This run uses the ASAP7 PDK with modified .lib files. The gates' delay, capacitance and power values were changed, so the results differ from those of the original ASAP7. The other PDK files (.lef, .gds, wire RC) are unchanged.

## config.mk

```make
export PLATFORM = asap7
export DESIGN_NAME = dcache_wbb_ctrl
export DESIGN_NICKNAME = d
export VERILOG_FILES = /design/src/rtl/memory_pkg.sv /design/src/rtl/dcache_wbb_tag_counter.sv /design/src/rtl/dcache_wbb_ctrl.sv
export SDC_FILE = /design/constraint.sdc
export NUM_CORES = 1
export LEC_CHECK = 0
export BUFFER_PORTS_ARGS = -buffer_cell BUFx4_ASAP7_75t_R
export CAP_MARGIN = 20
export CORE_UTILIZATION = 40
export CORNER = TC
export CTS_BUF_LIST = BUFx16f_ASAP7_75t_R
export DETAILED_ROUTE_END_ITERATION = 7
export PLACE_DENSITY = 0.75
export RECOVER_POWER = 50
export SYNTH_ARGS = -nofsm -noshare
export SYNTH_HDL_FRONTEND = slang
export SYNTH_HIERARCHICAL = 1
export SYNTH_MINIMUM_KEEP_SIZE = 0
export SYNTH_SLANG_ARGS = --single-unit
export TC_NLDM_LIB_FILES = /design/modified/asap7sc7p5t_AO_RVT_TT_nldm_211120.lib /design/modified/asap7sc7p5t_INVBUF_RVT_TT_nldm_220122.lib /design/modified/asap7sc7p5t_OA_RVT_TT_nldm_211120.lib /design/modified/asap7sc7p5t_SIMPLE_RVT_TT_nldm_211120.lib /design/modified/asap7sc7p5t_SEQ_RVT_TT_nldm_220123.lib
export TNS_END_PERCENT = 50
```

## constraint.sdc

```tcl
# times in ps, capacitances in fF
create_clock -name clk_i -period 220 [get_ports clk_i]
set_clock_uncertainty 5 [all_clocks]
set_input_delay 33 -clock clk_i [delete_from_list [all_inputs] [get_ports clk_i]]
set_output_delay 33 -clock clk_i [all_outputs]
set_load 0.5 [all_outputs]
```

## src/rtl/memory_pkg.sv

```systemverilog
// Shared memory-subsystem types: WBB tag, WBB command encoding and the
// victim-buffer controller state and limits.
package memory_pkg;

    localparam int L1C_WBB_ENTRIES = 4;
    localparam int WBB_MAX_OUTST   = 2;

    typedef logic [2:0] wbb_tag_t;

    typedef enum logic [2:0] {
        CMD_NONE     = 3'd0,
        CMD_ADD      = 3'd1,
        CMD_PUT_WAIT = 3'd2,
        CMD_CLR      = 3'd3,
        CMD_SWITCH   = 3'd4,
        CMD_WUP      = 3'd5
    } wbb_cmd_e;

    typedef enum logic {
        IDLE = 1'b0,
        REQ  = 1'b1
    } wbb_ctrl_state_e;

endpackage

```

## src/rtl/dcache_wbb_tag_counter.sv

```systemverilog
// Wrapping request-tag counter; advances by one on each accepted L2 write.
module dcache_wbb_tag_counter
    import memory_pkg::*;
(
    input  logic     clk_i,
    input  logic     rst_ni,
    input  logic     inc_i,
    output wbb_tag_t tag_o
);

    wbb_tag_t r_tag;

    always_ff @(posedge clk_i or negedge rst_ni) begin
        if (!rst_ni) begin
            r_tag <= '0;
        end else if (inc_i) begin
            r_tag <= r_tag + wbb_tag_t'(1);
        end
    end

    assign tag_o = r_tag;

endmodule

```

## src/rtl/dcache_wbb_ctrl.sv

```systemverilog
// Write-back victim buffer controller: arbitrates L2 acks, D1 evictions and
// L2 write issue onto a single WBB command port, and tracks outstanding writes.
module dcache_wbb_ctrl
    import memory_pkg::*;
#(
    parameter int WBB_ENTRIES = L1C_WBB_ENTRIES,
    parameter int MAX_OUTST   = WBB_MAX_OUTST
) (
    input  logic     clk_i,
    input  logic     rst_ni,
    input  logic     evict_valid_i,
    output logic     evict_ready_o,
    input  logic     l2_ack_valid_i,
    input  wbb_tag_t l2_ack_tag_i,
    input  logic     l2_ack_retry_i,
    output logic     l2_ack_ready_o,
    output logic     l2_req_valid_o,
    output wbb_tag_t l2_req_tag_o,
    input  logic     l2_req_ready_i,
    input  logic     wbb_line_hit_i,
    input  logic     wbb_tag_hit_i,
    input  logic     wbb_req_avail_i,
    input  logic     wbb_full_i,
    output wbb_cmd_e wbb_cmd_o,
    output wbb_tag_t wbb_cmp_tag_o,
    output wbb_tag_t wbb_new_tag_o,
    output logic     spurious_ack_o
);

    localparam int TAG_W   = $bits(wbb_tag_t);
    localparam int OUTST_W = $clog2(MAX_OUTST + 1);

    // Tag wrap is only safe while fewer requests are in flight than tags exist.
    generate
        if (MAX_OUTST < 1 || MAX_OUTST > WBB_ENTRIES || MAX_OUTST >= (1 << TAG_W)) begin : g_bad_param
            $error("dcache_wbb_ctrl: MAX_OUTST out of range");
        end
    endgenerate

    wbb_ctrl_state_e    r_state;
    logic [OUTST_W-1:0] r_outst;
    wbb_tag_t           w_tag;
    logic               w_claim;
    logic               w_dec;
    logic               w_accept;
    logic               w_req_valid;

    dcache_wbb_tag_counter u_tag_counter (
        .clk_i  (clk_i),
        .rst_ni (rst_ni),
        .inc_i  (w_accept),
        .tag_o  (w_tag)
    );

    assign w_req_valid = (r_state == REQ) && !w_claim;
    assign w_accept    = w_req_valid && l2_req_ready_i;

    // Fixed priority: ack, then eviction, then request issue.
    always_comb begin
        wbb_cmd_o      = CMD_NONE;
        wbb_cmp_tag_o  = '0;
        evict_ready_o  = 1'b0;
        l2_ack_ready_o = 1'b0;
        spurious_ack_o = 1'b0;
        w_claim        = 1'b0;
        w_dec          = 1'b0;
        if (l2_ack_valid_i) begin
            w_claim        = 1'b1;
            l2_ack_ready_o = 1'b1;
            wbb_cmp_tag_o  = l2_ack_tag_i;
            if (wbb_tag_hit_i) begin
                w_dec     = 1'b1;
                wbb_cmd_o = l2_ack_retry_i ? CMD_WUP : CMD_CLR;
            end else begin
                spurious_ack_o = 1'b1;
            end
        end else if (evict_valid_i) begin
            // On a line hit the WBB's tag_hit flags that the replaced entry was waiting.
            if (wbb_line_hit_i) begin
                w_claim       = 1'b1;
                evict_ready_o = 1'b1;
                wbb_cmd_o     = CMD_SWITCH;
                w_dec         = wbb_tag_hit_i;
            end else if (!wbb_full_i) begin
                w_claim       = 1'b1;
                evict_ready_o = 1'b1;
                wbb_cmd_o     = CMD_ADD;
            end
        end else if (w_accept) begin
            wbb_cmd_o = CMD_PUT_WAIT;
        end
    end

    always_ff @(posedge clk_i or negedge rst_ni) begin
        if (!rst_ni) begin
            r_state <= IDLE;
            r_outst <= '0;
        end else begin
            if (w_accept && r_outst != OUTST_W'(MAX_OUTST)) begin
                r_outst <= r_outst + OUTST_W'(1);
            end else if (w_dec && r_outst != '0) begin
                r_outst <= r_outst - OUTST_W'(1);
            end
            case (r_state)
                IDLE: begin
                    if (wbb_req_avail_i && r_outst < OUTST_W'(MAX_OUTST)) begin
                        r_state <= REQ;
                    end
                end
                REQ: begin
                    if (w_accept || !wbb_req_avail_i) begin
                        r_state <= IDLE;
                    end
                end
                default: r_state <= IDLE;
            endcase
        end
    end

    assign l2_req_valid_o = w_req_valid;
    assign l2_req_tag_o   = w_tag;
    assign wbb_new_tag_o  = w_tag;

endmodule

```

## asap7_excerpts/config.mk

```make
# From asap7/config.mk (excerpt)
# The design's config.mk overrides what is set with ?=.
export DONT_USE_CELLS          = *x1p*_ASAP7* *xp*_ASAP7*
export DONT_USE_CELLS          += SDF* ICG*
export PLACE_DENSITY ?= 0.60
export MIN_ROUTING_LAYER       ?= M2
export MIN_CLK_ROUTING_LAYER   ?= M4
export MAX_ROUTING_LAYER       ?= M7
```

## asap7_excerpts/tech.lef

```lef
# From asap7/lef/asap7_tech_1x_201209.lef (excerpt)
LAYER M1
  TYPE ROUTING ;
  DIRECTION VERTICAL ;
  PITCH 0.036 ;
  WIDTH 0.018 ;
END M1
LAYER M2
  TYPE ROUTING ;
  DIRECTION HORIZONTAL ;
  WIDTH 0.018 ;
  PITCH 0.045 0.036 ;
END M2
LAYER M3
  TYPE ROUTING ;
  DIRECTION VERTICAL ;
  PITCH 0.036 ;
  WIDTH 0.018 ;
END M3
LAYER M4
  TYPE ROUTING ;
  DIRECTION HORIZONTAL ;
  PITCH 0.048 ;
  WIDTH 0.024 ;
END M4
LAYER M5
  TYPE ROUTING ;
  DIRECTION VERTICAL ;
  PITCH 0.048 ;
  WIDTH 0.024 ;
END M5
LAYER M6
  TYPE ROUTING ;
  DIRECTION HORIZONTAL ;
  PITCH 0.064 ;
  WIDTH 0.032 ;
END M6
LAYER M7
  TYPE ROUTING ;
  DIRECTION VERTICAL ;
  PITCH 0.064 ;
  WIDTH 0.032 ;
  TYPE ROUTING ;
  DIRECTION VERTICAL ;
END M7
# From asap7/lef/asap7sc7p5t_28_R_1x_220121a.lef (excerpt)
SITE asap7sc7p5t
  CLASS CORE ;
  SIZE 0.054 BY 0.270 ;
END asap7sc7p5t
```

## asap7_excerpts/setRC.tcl

```tcl
# From asap7/setRC.tcl (excerpt)
# Resistance in kohm and capacitance in fF, per um of wire. Final timing uses extracted values instead.
set_layer_rc -layer M2 -resistance 4.62311E-02 -capacitance 1.84542E-01
set_layer_rc -layer M3 -resistance 3.63251E-02 -capacitance 1.53955E-01
set_layer_rc -layer M4 -resistance 2.03083E-02 -capacitance 1.89434E-01
set_layer_rc -layer M5 -resistance 1.93005E-02 -capacitance 1.71593E-01
set_layer_rc -layer M6 -resistance 1.18619E-02 -capacitance 1.76146E-01
set_layer_rc -layer M7 -resistance 1.25311E-02 -capacitance 1.47030E-01
set_wire_rc -signal -resistance 3.23151E-02 -capacitance 1.73323E-01
set_wire_rc -clock -resistance 5.13971E-02 -capacitance 1.44549E-01
```

## asap7_excerpts/modified/cells.lib

```liberty
/* modified .lib: these are not the original PDK's values */
/* Excerpt of the modified library that the flow read. It holds, for a selection of cell families,
   the type with the most total area after synthesis of run 1. It also covers part of the worst
   setup path after synthesis of run 1. Some of that path's arcs have their delay table, with only
   the index points near the path's slews and loads. Of an arc's conditions, only those that set its
   delay on the path are kept. The other tables are samples, cut to their first index points. All
   files have the units and conditions of the first. Other cells, attributes and tables are omitted.
   */
/* /design/modified/asap7sc7p5t_AO_RVT_TT_nldm_211120.lib (modified) */
library (asap7sc7p5t_AO_RVT_TT_nldm_211120) {
  delay_model : table_lookup;
  capacitive_load_unit (1,ff);
  leakage_power_unit : "1pW";
  time_unit : "1ps";
  voltage_unit : "1V";
  nom_voltage : 0.7;
  lu_table_template (delay_template_7x7_x1) {
    variable_1 : input_net_transition;
    variable_2 : total_output_net_capacitance;
  }
  cell (AO211x2_ASAP7_75t_R) {
    area : 0.23328;
    leakage_power () {
      value : 105.148;
    }
    pin (Y) {
      direction : output;
      function : "(A1 * A2) + (B) + (C)";
      timing () {
        related_pin : "A1";
        timing_sense : positive_unate;
        timing_type : combinational;
        cell_rise (delay_template_7x7_x1) {
          index_1 ("5, 10");
          index_2 ("1.44, 2.88, 5.76");
          values ( \
            "30.6629, 35.0746, 42.5926", \
            "32.2189, 36.6565, 44.1766" \
          );
        }
      }
    }
    pin (A1) {
      direction : input;
      capacitance : 0.732768;
    }
    pin (A2) {
      direction : input;
      capacitance : 0.690436;
    }
    pin (B) {
      direction : input;
      capacitance : 0.664309;
    }
    pin (C) {
      direction : input;
      capacitance : 0.696494;
    }
  }
}
/* /design/modified/asap7sc7p5t_INVBUF_RVT_TT_nldm_220122.lib (modified) */
library (asap7sc7p5t_INVBUF_RVT_TT_nldm_211120) {
  lu_table_template (delay_template_7x7_x1) {
    variable_1 : input_net_transition;
    variable_2 : total_output_net_capacitance;
  }
  power_lut_template (power_template_7x7_x1) {
    variable_1 : input_transition_time;
    variable_2 : total_output_net_capacitance;
  }
  cell (BUFx2_ASAP7_75t_R) {
    area : 0.0729;
    leakage_power () {
      value : 99.591;
    }
    pin (Y) {
      direction : output;
      function : "A";
      timing () {
        related_pin : "A";
        timing_sense : positive_unate;
        timing_type : combinational;
        cell_rise (delay_template_7x7_x1) {
          index_1 ("5, 10");
          index_2 ("1.44, 2.88");
          values ( \
            "15.2538, 18.2403", \
            "16.855, 19.7787" \
          );
        }
      }
      internal_power () {
        related_pin : "A";
        rise_power (power_template_7x7_x1) {
          index_1 ("5, 10");
          index_2 ("1.44, 2.88");
          values ( \
            "0.248524, 0.260409", \
            "0.243312, 0.25421" \
          );
        }
      }
    }
    pin (A) {
      direction : input;
      capacitance : 0.486194;
    }
  }
  cell (INVx1_ASAP7_75t_R) {
    area : 0.04374;
    leakage_power () {
      value : 25.0678;
    }
    pin (Y) {
      direction : output;
      function : "!A";
    }
    pin (A) {
      direction : input;
      capacitance : 0.471145;
    }
  }
  cell (INVx2_ASAP7_75t_R) {
    area : 0.05832;
    pin (Y) {
      direction : output;
      function : "!A";
      timing () {
        related_pin : "A";
        timing_sense : negative_unate;
        timing_type : combinational;
        cell_rise (delay_template_7x7_x1) {
          index_1 ("5, 10, 20");
          index_2 ("1.44, 2.88, 5.76");
          values ( \
            "5.77919, 8.37912, 13.5322", \
            "7.36862, 9.95679, 15.0773", \
            "9.85292, 13.1891, 18.4946" \
          );
        }
      }
    }
    pin (A) {
      direction : input;
      capacitance : 0.906536;
    }
  }
}
/* /design/modified/asap7sc7p5t_OA_RVT_TT_nldm_211120.lib (modified) */
library (asap7sc7p5t_OA_RVT_TT_nldm_211120) {
  lu_table_template (delay_template_7x7_x1) {
    variable_1 : input_net_transition;
    variable_2 : total_output_net_capacitance;
  }
  cell (OA211x2_ASAP7_75t_R) {
    area : 0.11664;
    leakage_power () {
      value : 126.757;
    }
    pin (Y) {
      direction : output;
      function : "(A1 * B * C) + (A2 * B * C)";
      timing () {
        related_pin : "A1";
        timing_sense : positive_unate;
        timing_type : combinational;
        cell_rise (delay_template_7x7_x1) {
          index_1 ("5, 10, 20");
          index_2 ("1.44, 2.88, 5.76");
          values ( \
            "33.6035, 38.9513, 47.88", \
            "35.4033, 40.7578, 49.676", \
            "39.3567, 44.6919, 53.5838" \
          );
        }
      }
    }
    pin (A1) {
      direction : input;
      capacitance : 0.551544;
    }
    pin (A2) {
      direction : input;
      capacitance : 0.584106;
    }
    pin (B) {
      direction : input;
      capacitance : 0.445008;
    }
    pin (C) {
      direction : input;
      capacitance : 0.457033;
    }
  }
}
/* /design/modified/asap7sc7p5t_SIMPLE_RVT_TT_nldm_211120.lib (modified) */
library (asap7sc7p5t_SIMPLE_RVT_TT_nldm_211120) {
  lu_table_template (delay_template_7x7_x1) {
    variable_1 : input_net_transition;
    variable_2 : total_output_net_capacitance;
  }
  power_lut_template (power_template_7x7_x1) {
    variable_1 : input_transition_time;
    variable_2 : total_output_net_capacitance;
  }
  cell (AND2x2_ASAP7_75t_R) {
    area : 0.08748;
    leakage_power () {
      value : 55.4208;
    }
    pin (Y) {
      direction : output;
      function : "(A * B)";
      internal_power () {
        related_pin : "B";
        rise_power (power_template_7x7_x1) {
          index_1 ("5, 10, 20");
          index_2 ("1.44, 2.88, 5.76");
          values ( \
            "0.161089, 0.168382, 0.17585", \
            "0.157978, 0.165191, 0.172829", \
            "0.152373, 0.156559, 0.163221" \
          );
        }
      }
    }
    pin (A) {
      direction : input;
      capacitance : 0.434993;
    }
    pin (B) {
      direction : input;
      capacitance : 0.47369;
    }
  }
  cell (AND3x2_ASAP7_75t_R) {
    area : 0.10206;
    pin (Y) {
      direction : output;
      function : "(A * B * C)";
      timing () {
        related_pin : "C";
        timing_sense : positive_unate;
        timing_type : combinational;
        cell_rise (delay_template_7x7_x1) {
          index_1 ("5, 10, 20");
          index_2 ("1.44, 2.88");
          values ( \
            "36.1605, 41.5075", \
            "37.4265, 42.7994", \
            "39.6598, 45.0219" \
          );
        }
      }
    }
    pin (A) {
      direction : input;
      capacitance : 0.531412;
    }
    pin (B) {
      direction : input;
      capacitance : 0.495725;
    }
    pin (C) {
      direction : input;
      capacitance : 0.525703;
    }
  }
  cell (NAND2x1_ASAP7_75t_R) {
    area : 0.08748;
    leakage_power () {
      value : 58.3907;
    }
    pin (Y) {
      direction : output;
      function : "(!A) + (!B)";
      timing () {
        related_pin : "B";
        timing_sense : negative_unate;
        timing_type : combinational;
        cell_fall (delay_template_7x7_x1) {
          index_1 ("20, 40");
          index_2 ("0.72, 1.44, 2.88");
          values ( \
            "10.318, 13.2399, 17.9232", \
            "13.0327, 17.0682, 23.3988" \
          );
        }
      }
    }
    pin (A) {
      direction : input;
      capacitance : 1.0892;
    }
    pin (B) {
      direction : input;
      capacitance : 1.08936;
    }
  }
  cell (NOR2x1_ASAP7_75t_R) {
    area : 0.08748;
    leakage_power () {
      value : 33.6457;
    }
    pin (Y) {
      direction : output;
      function : "(!A * !B)";
      timing () {
        related_pin : "A";
        timing_sense : negative_unate;
        timing_type : combinational;
        cell_rise (delay_template_7x7_x1) {
          index_1 ("20, 40");
          index_2 ("0.72, 1.44");
          values ( \
            "9.83828, 12.1885", \
            "12.216, 15.0471" \
          );
        }
      }
    }
    pin (A) {
      direction : input;
      capacitance : 0.89121;
    }
    pin (B) {
      direction : input;
      capacitance : 0.90529;
    }
  }
  cell (TIEHIx1_ASAP7_75t_R) {
    area : 0.04374;
    leakage_power () {
      value : 0.605015;
    }
    pin (H) {
      direction : output;
      function : "1";
    }
  }
  cell (XNOR2x1_ASAP7_75t_R) {
    area : 0.17496;
    leakage_power () {
      value : 144.056;
    }
    pin (Y) {
      direction : output;
      function : "(A * B) + (!A * !B)";
      timing () {
        related_pin : "B";
        timing_sense : positive_unate;
        timing_type : combinational;
        when : "A";
        cell_rise (delay_template_7x7_x1) {
          index_1 ("20, 40");
          index_2 ("0.72, 1.44, 2.88");
          values ( \
            "27.6228, 30.0776, 34.3871", \
            "32.1395, 34.702, 39.1442" \
          );
        }
      }
    }
    pin (A) {
      direction : input;
      capacitance : 1.26123;
    }
    pin (B) {
      direction : input;
      capacitance : 1.25857;
    }
  }
}
/* /design/modified/asap7sc7p5t_SEQ_RVT_TT_nldm_220123.lib (modified) */
library (asap7sc7p5t_SEQ_RVT_TT_nldm_220123) {
  lu_table_template (delay_template_7x7) {
    variable_1 : input_net_transition;
    variable_2 : total_output_net_capacitance;
  }
  power_lut_template (passive_power_template_7x1) {
    variable_1 : input_transition_time;
  }
  cell (DFFASRHQNx1_ASAP7_75t_R) {
    area : 0.37908;
    leakage_power () {
      value : 213.531;
    }
    pin (QN) {
      direction : output;
      function : "IQN";
      timing () {
        related_pin : "CLK";
        timing_sense : non_unate;
        timing_type : rising_edge;
        cell_fall (delay_template_7x7) {
          index_1 ("5, 10");
          index_2 ("0.72, 1.44");
          values ( \
            "58.5943, 65.109", \
            "60.5111, 67.0408" \
          );
        }
      }
    }
    pin (CLK) {
      direction : input;
      capacitance : 0.449012;
      internal_power () {
        when : "(!D * !RESETN * !SETN * !QN)";
        rise_power (passive_power_template_7x1) {
          index_1 ("5, 10, 20");
          values ( \
            "0.328427, 0.324853, 0.31885" \
          );
        }
      }
    }
    pin (D) {
      direction : input;
      capacitance : 0.544829;
    }
    pin (RESETN) {
      direction : input;
      capacitance : 0.717596;
    }
    pin (SETN) {
      direction : input;
      capacitance : 1.04707;
    }
    ff (IQN,IQNN) {
      clear : "!SETN";
      clocked_on : "CLK";
      next_state : "!D";
      preset : "!RESETN";
    }
  }
}
```

The following results are with the modified .lib, not the original.
* Yosys cells after proc, flatten, opt, wreduce, memory -nomap -nowiden *
Index checks and enable logic that the tools add are counted.

word-level totals
  register bits = 6
  input bits = 13
  output and inout port bits = 16
  word-level logic and storage cells = 44

cells by class
  add/sub/neg operators = 3
  $lt $le $gt $ge = 1
  equal/unequal tests = 1
  muxes and demuxes = 25
  bitwise operators = 1
  reduce and logical (&&, ||, !) cells = 10

operator list
  operator                                                             number
  3-bit 2-to-1 mux                                                     6
  1-bit 2-to-1 mux                                                     15
  2-bit 2-to-1 mux                                                     3
  1-bit logical AND                                                    5
  2-bit nonzero test                                                   2
  3-bit by 1-bit adder with 3-bit output (second input constant)       1
  2-bit by 1-bit adder with 2-bit output (second input constant)       1
  1-bit zero test                                                      2
  2-bit < comparator (second input constant)                           1
  2-bit inequality test (second input constant)                        1
  1-bit one-hot mux with 2 select lines                                1
  2-bit by 1-bit subtractor with 2-bit output (second input constant)  1
  1-bit logical OR                                                     1
  1-bit inverter                                                       1

* Longest topological paths before layout *
Gate-level depths: netlist of run 1.

  depth after elaboration = 10
  depth in mapped cells = 7
  mapped depth without buffers = 6

* Cells and area by module *
Netlist of run 1, hierarchy kept.

by module, submodules not included
  module                  times used  cells each  area each (um^2)  seq. area each (um^2)
  dcache_wbb_ctrl         1           47          5.016             1.137
  dcache_wbb_tag_counter  1           12          2.012             1.137

* Worst setup path before layout of run 1 *
Ideal clock, no wire load.

  kind = reg-to-reg
  start = register r_state
  end = register u_tag_counter.r_tag[2] (netlist: u_tag_counter/tag_o[2])
  setup time = 30.9 ps
  arrival time = 202.6 ps
  required time = 184.1 ps
  setup slack = -18.5 ps
  stages on the path, launching flop included = 7
  path buffers = 0
  cell sequence = DFFASRHQNx1 NOR2x1 AND2x2 NAND2x1 INVx2 AND3x2 XNOR2x1

between the ends
  longest elaborated chain between the ends = 2

RTL lines
  item                      RTL line                      text
  start: declaration        dcache_wbb_ctrl.sv:40         wbb_ctrl_state_e r_state;
  start signal: assignment  dcache_wbb_ctrl.sv:96         r_state <= IDLE;
  start signal: assignment  dcache_wbb_ctrl.sv:107        r_state <= REQ;
  start signal: assignment  dcache_wbb_ctrl.sv:112        r_state <= IDLE;
  1-bit logical AND         dcache_wbb_ctrl.sv:55         assign w_req_valid = (r_state == REQ) && !w_claim;
  1-bit logical AND         dcache_wbb_ctrl.sv:56         assign w_accept = w_req_valid && l2_req_ready_i;
  via w_accept              dcache_wbb_ctrl.sv:45         logic w_accept;
  end signal: assignment    dcache_wbb_tag_counter.sv:17  r_tag <= r_tag + wbb_tag_t'(1);
  end: declaration          dcache_wbb_tag_counter.sv:11  wbb_tag_t r_tag;

The timed path passes the listed nets, and every way through them passes these cells.
A chain may end at the register's enable or synchronous reset.

* Worst setup path in the final report of run 1 *
Same ends and word-level chain as after synthesis.

* Use of the excerpt's cells after synthesis of run 1 *
cells by type
  library cell                   number  area (um^2)
  DFFASRHQNx1                    6       2.274
  AND2x2                         7       0.612
  BUFx2                          6       0.437
  NOR2x1                         5       0.437
  INVx1                          9       0.394
  AO211x2                        1       0.233
  XNOR2x1                        1       0.175
  OA211x2                        1       0.117
  AND3x2                         1       0.102
  NAND2x1                        1       0.087
  TIEHIx1                        2       0.087
  INVx2                          1       0.058
  types not in the excerpt (13)  18      2.012
  total                          59      7.028

* Worst setup path after synthesis of run 1, arc by arc *
Ideal clock, no wire load.

start of the path
  kind = reg-to-reg
  clock arrival at the launching flip-flop = 0.0 ps

arcs
  library cell  timing arc  edges         slew at the input (ps)  load (fF)  cell delay (ps)  output arrival (ps)
  DFFASRHQNx1   CLK -> QN   rise -> fall  0.0                     1.36       62.5             62.5
  NOR2x1        A -> Y      fall -> rise  30.3                    1.32       13.2             75.7
  AND2x2        B -> Y      rise -> rise  13.9                    2.38       31.2             106.9
  NAND2x1       B -> Y      rise -> fall  20.1                    2.08       15.3             122.2
  INVx2         A -> Y      fall -> rise  18.8                    2.46       11.9             134.1
  AND3x2        C -> Y      rise -> rise  13.6                    2.15       40.9             175.0
  XNOR2x1       B -> Y      rise -> rise  22.5                    0.54       27.6             202.6

at the end point
  arrival time = 202.6 ps
  required time = 184.1 ps
  setup slack = -18.5 ps

The following results are with the modified .lib, not the original.
==> impl_metrics.ini, run 1 <==
[floorplanning]
rows = 15
dieArea_um2 = 38.3
core-area_um2 = 16.8
fp.dieH_um = 6.19
initial_core_util_pct = 41.7
die_width_um = 6.19
io_pins = 29

[place]
dp.cells = 121
gp_congestion = 0.487
hpwl_um = 131
place_area_um2 = 11.2
port_buffers = 28

[outcome]
status = finished clean

[min_path]
min_path_type = input pin to asynchronous set/reset pin

[cts]
cts_buffers = 3
clockBufferDepth = 2
postCtsSetupBuffers = 0
tritoncts = built
cts_sinks = 6
clockRootBuffer = BUFx16f
cts_max_level = 1
clk_pin_slew_worst_paths_ps = 6
clk_latency_ps = 30

[synth]
netlist_area_um2 = 7.03
yosysSeqAreaShare_pct = 32.4
async_flop_share_pct = 100
synth_area_leaders = DFFASRHQNx1, AND2x2, BUFx2
syn_avg_cell_area_um2 = 0.119
yosys_warnings = 33
ys_ff_latch = 6
synthCells = 59
ys.flop_type = DFFASRHQNx1
synth_area_leader_cell = DFFASRHQNx1
synth.distinct_cells = 25
synth.top_cell.area_share_pct = 32.4

[drt]
viasPerCell = 4.86
dr.pass1.iters = 2
wl_per_cell_um = 1.22
num_vias = 607
drt-total-wl_um = 152
drt_iter0_markers = 4
drcViolationCount = 0
final_antenna_net_count = 0

[timing]
fin_crit_ps = 219
max_slew_margin_pct = 87.4
tns_ps = 0
hold_ws_ps = 4.38
hold_viol = 0
final.period_utilization_pct = 99.6
worst_slew_pin_slew_ps = 40.2
setup_viol = 0
rsz0062_at_grt = yes
slew_viol_final = 0
fmax_ghz = 4.56

[power]
total_power_w = 0.000328
p_per_area_mw_per_mm2 = 26900
ir_worst_vdd_v = 0.00838
total_leakage_power_nw = 7.22

[flow_run]
cap_violations = 0

[final_layout]
final_cell_mix = BUFx4, INVx1, BUFx3
layout-drive-gt1-share_pct = 60.0
mostFrequentLayoutCell = BUFx4
instances_no_fill = 125
fin_area_um2 = 12.2
syn2layout_area_growth_pct = 73.8
diodes = 0
n_fill_cell = 90
nets = 110

[worst_setup_path]
critical_path_class = register to register
start_kind = register
critPathRequiredTime_ps = 219
critPathCaptureType = register
critical_path.max_fanout = 3
cp_data_arrival_time_ps = 218

[global_routing]
gr-total-overflow = 0
grt_use_total_pct = 5.65
grt_pass1_wl_um = 253
first_global_vias = 631
grt_max_degree = 9
==> through the flow <==
stage / setup WS [ps] / util [%]
2_1_floorplan: -3.84 / -
3_3_place_gp: 3.06 / 66.4
3_5_place_dp: 0.676 / 66.4
4_1_cts: 0.00774 / 72.6
5_1_grt: -7.16 / 72.6
6_report: 0.819 / 72.6
==> timing repair <==
item                       CTS  global route
resized for setup            0             1
setup endpoints to repair    0             2
hold buffers                 1             0
hold endpoints to repair     6             0
==> path summary, 6_finish.rpt <==
kind,startpoint,to,slack [ps],cells past startpoint
worst min-delay path,rst_ni,r_state$_DFF_PN0_,4,2
worst min register to register,u_tag_counter/tag_o[2]$_DFFE_PN0P_,u_tag_counter/tag_o[2]$_DFFE_PN0P_,63,1
worst max-delay path,r_state$_DFF_PN0_,u_tag_counter/tag_o[2]$_DFFE_PN0P_,0.8,6
min in group clk_i,wbb_req_avail_i,r_state$_DFF_PN0_,50,2
max in group asynchronous,rst_ni,r_outst[1]$_DFFE_PN0P_,191,2
worst max register to register,r_state$_DFF_PN0_,u_tag_counter/tag_o[2]$_DFFE_PN0P_,0.8,6
==> layer usage <==
layer / wire (um) / GRT usage (%) / share of wire, % / up-vias
M6: 0 / 0 / 0 / 0
M4: 16 / 3.04 / 11 / 19
M3: 65 / 10.2 / 43 / 42
M5: 16 / 4.32 / 11 / 0
M1: - / - / - / 244
M7: 0 / 0 / 0 / -
M2: 53 / 10.7 / 35 / 302
==> cells by family (layout without fill, tap and decap cells) <==
logic type,count (synthesis),count (layout),synth area share (%)
other,2,6,1.24
buffers and inverters,20,52,18.0
flip-flops,6,6,32.4
XOR/XNOR,2,2,4.77
AO/OA/AOI/OAI,10,10,17.6
AND/OR/NAND/NOR,19,19,25.9
==> Yosys cell counts (all sizes together) (2+ instances only) <==
cell type and number:
AOI21 2, TIEHI 2, AND3 3, AO21 3, BUF 8, XNOR2 2, AND2 8, INV 12
DFFASRHQN 6, NOR2 5, AO32 2
==> state kept, by name, indices dropped and copies added, names as in the netlist <==
signal,flops
r_state,1
u_tag_counter/tag_o,3
r_outst,2
==> report_power, final <==
group | switching (W) | internal, W | leakage [nW]
clock | 0.0000185 | 0.000134 | 1.12
sequential | 0.00000840 | 0.0000568 | 0.764
combinational | 0.0000315 | 0.0000787 | 5.33
total | 0.0000584 | 0.000270 | 7.22
==> final cells by class <==
type / instances / area (um2) / share of cell area (%)
flip-flops and latches: 6 / 2.27 / 18.6
tie cells: 6 / 0.262 / 2.15
multi-input cells: 31 / 3.62 / 29.6
inverters: 12 / 0.598 / 4.89
clock buffers: 3 / 0.962 / 7.88
well taps: 30 / 0.875 / 7.16
repair buffers: 37 / 3.63 / 29.7
==> worst max-delay path, stage by stage, from the launching register on <==
cell,delay [ps]
DFFASRHQNx1,66
NOR2x1,14
AND2x4,29
NAND2x2,11
INVx2,8
AND3x4,32
XNOR2x1,27
No activity file was read; power rests on OpenSTA's default activity.
==> inputs of run 2 (changes only) <==
- SYNTH_HIERARCHICAL: 1 -> unset
- SYNTH_MINIMUM_KEEP_SIZE: 0 -> unset
- clock period: 220 -> 180 ps (I/O delays scaled with it)
The following results are with the modified .lib, not the original.
==> impl_metrics.ini, run 2 <==
[drt]
drt_iter0_markers = 0
dr.pass1.iters = 1
wl_per_cell_um = 1.34
drt-total-wl_um = 178
viasPerCell = 4.99
num_vias = 664
final_antenna_net_count = 0
drcViolationCount = 0

[timing]
hold_viol = 0
hold_ws_ps = 16.0
fmax_ghz = 4.53
fin_crit_ps = 221
slew_viol_final = 0
setup_viol = 8
final.period_utilization_pct = 123
worst_slew_pin_slew_ps = 41.3
final.setup.worst_slack_ps = -40.8
rsz0062_at_grt = yes
max_slew_margin_pct = 87.1

[outcome]
status = finished, violations left
violations = negative setup slack

[worst_setup_path]
critical_path.top_delay_family = flip-flops
cpPeakStageDelay_ps = 66
critical_path.max_fanout = 2
critical_path.cell_chain = OR3x2 -> NOR2x1 -> AO32x1 -> BUFx4f
path_buf_inv = 1
critPathRequiredTime_ps = 148
cpMaxStageDelayCell = DFFASRHQNx1
start_kind = register
critical_path_class = register to output port
critPathCaptureType = output port
cp_data_arrival_time_ps = 189

[final_layout]
nets = 118
regArea_um2 = 2.27
layout-drive-gt1-share_pct = 60.2
postLayoutCoreUtil_pct = 77.5
syn2layout_area_growth_pct = 87.3
diodes = 0
multiInputGateArea_um2 = 3.35
largest_reg_flops = 3
n_fill_cell = 83
final_cell_mix = BUFx4, INVx1, BUFx3
fin_area_um2 = 12.9
mostFrequentLayoutCell = BUFx4

[synth]
netlist_area_um2 = 6.88
synthCells = 58
yosys_warnings = 1
synth.distinct_cells = 24
syn_avg_cell_area_um2 = 0.119
synth.top_cell.area_share_pct = 33.1
synth_area_leaders = DFFASRHQNx1, AND2x2, INVx1
async_flop_share_pct = 100
synth_common_cells = INVx1, AND2x2, BUFx2, DFFASRHQNx1, OR3x1
yosysMostFrequentCell = INVx1
ys.flop_type = DFFASRHQNx1
ys_ff_latch = 6
synth_area_leader_cell = DFFASRHQNx1
yosysSeqAreaShare_pct = 33.1

[cts]
clockBufferDepth = 2
cts_max_level = 1
cts_buffers = 3
clk_pin_slew_worst_paths_ps = 6
clk_latency_ps = 30
tritoncts = built
clockRootBuffer = BUFx16f
cts_sinks = 6

[place]
place_area_um2 = 11.0
gp_congestion = 0.496
place_ws_ps = -15.3
hpwl_um = 129
port_buffers = 28

[floorplanning]
core-area_um2 = 16.6
io_pins = 29
dieArea_um2 = 37.8
die_width_um = 6.15
rows = 15
fp.dieH_um = 6.15
initial_core_util_pct = 41.4

[global_routing]
grt_use_total_pct = 6.60
first_global_vias = 638
grt_pass1_wl_um = 287
gr-total-overflow = 0
grt_max_degree = 8

[power]
switching_share_pct = 16.9
total_power_w = 0.000402
p_per_area_mw_per_mm2 = 31200
power.switching_w = 0.0000681
seq_power_share_pct = 17.9
p_clk_share_pct = 46.5
ir_worst_vdd_v = 0.0121
p_int_w = 0.000334
total_leakage_power_nw = 8.44
p_comb_share_pct = 35.7

[flow_run]
cap_violations = 0

[min_path]
min_path_type = input pin to asynchronous set/reset pin
-- run 2: cell count changes after synthesis, sizes merged, moves of 2 or more --
| cell | before | now |
|---|---|---|
| NOR2 | 5 | 2 |
| OR3 | 0 | 4 |
| AOI21 | 2 | 0 |
| AND2 | 8 | 6 |
| OA21 | 0 | 2 |
-- run 2: worst reg2reg max path, delay by kind of cell, from the launching register on --
family / cells / stage delay, ps
compound gates: 2 / 39
buf+inv: 3 / 48
flops: 1 / 66
simple gates: 1 / 35
-- run 2: stage by stage --
step / TNS, ps / cells
4_1_cts: -122 / 130
5_1_grt: -239 / 133
3_5_place_dp: -85.7 / 122
6_report: -207 / 133
3_3_place_gp: -70.9 / 122
2_1_floorplan: -86.0 / 63
-- run 2: cell type report --
cell class	instances	area share, %
clock buffers	3	7.47
repair buffers	45	35.7
multi-input cells	31	26.0
tie cells	6	2.04
flip-flops and latches	6	17.6
well taps	30	6.79
inverters	12	4.30
-- run 2: path summary, 6_finish.rpt --
| kind | startpoint | to | slack, ps | cells past startpoint |
|---|---|---|---|---|
| max reg2reg | r_state$_DFF_PN0_ | r_outst[1]$_DFFE_PN0P_ | -35 | 6 |
| min reg2reg | u_tag_counter.tag_o[2]$_DFFE_PN0P_ | u_tag_counter.tag_o[2]$_DFFE_PN0P_ | 67 | 2 |
| max in group asynchronous | rst_ni | r_outst[0]$_DFFE_PN0P_ | 139 | 3 |
| min | rst_ni | u_tag_counter.tag_o[2]$_DFFE_PN0P_ | 16 | 3 |
| max | r_state$_DFF_PN0_ | wbb_cmd_o[1] | -41 | 4 |
| min in group clk_i | wbb_req_avail_i | r_state$_DFF_PN0_ | 43 | 2 |
-- run 2: cells by family after synthesis --
kind of cell | synth area share (%)
flops | 33.1
buf+inv | 17.6
simple gates | 23.5
compound gates | 17.8
xor+xnor | 7.42
other cells | 0.636
-- run 2: power groups by stage --
stage	combinational [W]	clock, W	sequential (W)
2_1_floorplan	0.0000609	0	0.0000739
3_3_place_gp	0.000127	0	0.0000732
3_5_place_dp	0.000128	0	0.0000737
4_1_cts	0.000140	0.000188	0.0000717
5_1_grt	0.000149	0.000190	0.0000729
6_report	0.000144	0.000187	0.0000718
-- run 2: timing repair --
item | in CTS | in global routing
setup buffers | 5 | 4
endpoints found under the hold margin | 6 | 0
gates resized for setup | 5 | 6
endpoints found under the setup margin | 10 | 10
pin swaps | 5 | 10
hold buffers | 2 | 0
-- run 2: metal layers --
metal / track usage, % / vias up / wire, um
M7: 0 / - / 0
M6: 0 / 0 / 0
M5: 3.64 / 0 / 7
M4: 4.37 / 11 / 23
M3: 13.0 / 50 / 90
M2: 11.6 / 341 / 57
M1: - / 262 / -
==> inputs of run 3 (changes only) <==
- SETUP_SLACK_MARGIN: unset -> 40.0
The following results are with the modified .lib, not the original.
==> impl_metrics.ini, run 3 (synthesis gave the netlist of run 2 again) <==
[outcome]
status = finished, violations left
violations = negative setup slack

[cts]
clk_pin_slew_worst_paths_ps = 6
tritoncts = built
cts_buffers = 3
clockRootBuffer = BUFx16f
cts_max_level = 1
cts_sinks = 6
clk_latency_ps = 30
clockBufferDepth = 2

[global_routing]
grt_max_degree = 7
grt_pass1_wl_um = 295
first_global_vias = 746
gr-total-overflow = 0
grt_use_total_pct = 6.64

[timing]
fin_crit_ps = 220
hold_viol = 0
slew_viol_final = 0
hold_ws_ps = 14.3
final.period_utilization_pct = 122
setup_viol = 8
fmax_ghz = 4.55
rsz0062_at_grt = yes
final.setup.worst_slack_ps = -39.7
max_slew_margin_pct = 87.4
worst_slew_pin_slew_ps = 40.4

[worst_setup_path]
cpMaxStageDelayCell = DFFASRHQNx1
critPathCaptureType = output port
r2r_slack_ps = -36
critical_path.cell_chain = OR3x2 -> NOR2x1 -> AO32x1 -> BUFx4f
cpPeakStageDelay_ps = 67
critical_path.max_fanout = 2
cp_data_arrival_time_ps = 188
critical_path.top_delay_family = flip-flops
start_kind = register
reg2reg_from = r_state$_DFF_PN0_
timing.rr.end = r_outst[1]$_DFFE_PN0P_
critPathRequiredTime_ps = 148
critical_path_class = register to output port
reg2reg_depth = 6
path_buf_inv = 1

[drt]
final_antenna_net_count = 0
drt-total-wl_um = 180
drt_iter0_markers = 1
wl_per_cell_um = 1.27
dr.pass1.iters = 2
viasPerCell = 4.85
num_vias = 689
drcViolationCount = 0

[final_layout]
final_cell_mix = BUFx4, BUFx3, BUFx6f
nets = 127
layout-drive-gt1-share_pct = 65.2
multiInputGateArea_um2 = 3.47
largest_reg_flops = 3
instances_no_fill = 142
n_fill_cell = 58
diodes = 0
syn2layout_area_growth_pct = 115
regArea_um2 = 2.27
mostFrequentLayoutCell = BUFx4

[flow_run]
cap_violations = 0

[min_path]
min_path_type = input pin to asynchronous set/reset pin

[power]
p_per_area_mw_per_mm2 = 29500
total_leakage_power_nw = 10.6
ir_worst_vdd_v = 0.0126

[floorplanning]
rows = 15
dieArea_um2 = 37.8
io_pins = 29
fp.dieH_um = 6.15
initial_core_util_pct = 41.4
core-area_um2 = 16.6
die_width_um = 6.15

[place]
place_ws_ps = -17.2
port_buffers = 28
gp_congestion = 0.511
hpwl_um = 130
dp.cells = 125
run 3: where the power goes:
part | total (W) | switching [W] | leakage [nW] | internal [W]
logic | 0.000177 | 0.0000436 | 8.73 | 0.000133
clock network | 0.000186 | 0.0000216 | 1.12 | 0.000164
registers | 0.0000735 | 0.00000838 | 0.743 | 0.0000651
run 3: cell type report:
cell class	instances	area share, %
Tie cell	6	1.78
Sequential cell	6	15.4
Timing Repair Buffer	54	42.7
Inverter	12	4.24
Tap cell	30	5.92
Multi-Input combinational cell	31	23.5
Clock buffer	3	6.51
run 3: how the worst max path moves through the flow:
stage / start / endpoint / slack (ps) / cells past startpoint
2_1_floorplan: r_state$_DFF_PN0_ / r_outst[0]$_DFFE_PN0P_ / -27 / 4
3_3_place_gp: r_state$_DFF_PN0_ / wbb_cmd_o[1] / -17 / 4
3_5_place_dp: r_state$_DFF_PN0_ / wbb_cmd_o[1] / -17 / 4
4_1_cts: r_state$_DFF_PN0_ / wbb_cmd_o[1] / -40 / 4
5_1_grt: r_state$_DFF_PN0_ / wbb_cmd_o[1] / -45 / 4
6_report: r_state$_DFF_PN0_ / wbb_cmd_o[1] / -40 / 4
run 3: per-layer routing:
layer	global-route usage, %	routed length (um)
M4	4.85	25
M6	0	0
M2	10.9	58
M7	0	0
M3	13.2	87
M5	4.00	8
run 3: stage by stage:
step | instance area, um2 | total power, W | utilization [%] | setup TNS [ps]
after floorplan | 7.12 | 0.000135 | - | -85.9
after global placement | 11.2 | 0.000202 | 67.5 | -89.6
after detailed placement | 11.2 | 0.000204 | 67.5 | -97.6
after CTS | 14.0 | 0.000429 | 84.1 | -144
after global routing | 14.8 | 0.000447 | 88.9 | -281
final | 14.8 | 0.000436 | 88.9 | -245
run 3: worst register-to-register path, delay by kind of cell (launching register included):
kind	cells	stage delay, ps
buffers and inverters	3	48
AO/OA/AOI/OAI	2	40
AND/OR/NAND/NOR	1	35
flip-flops	1	67
run 3: what timing repair did:
action | in CTS | in global routing
pin swaps | 12 | 10
hold buffers | 2 | 0
gates resized for setup | 32 | 9
setup buffers | 8 | 4
hold endpoints to repair | 6 | 0
setup endpoints to repair | 21 | 17
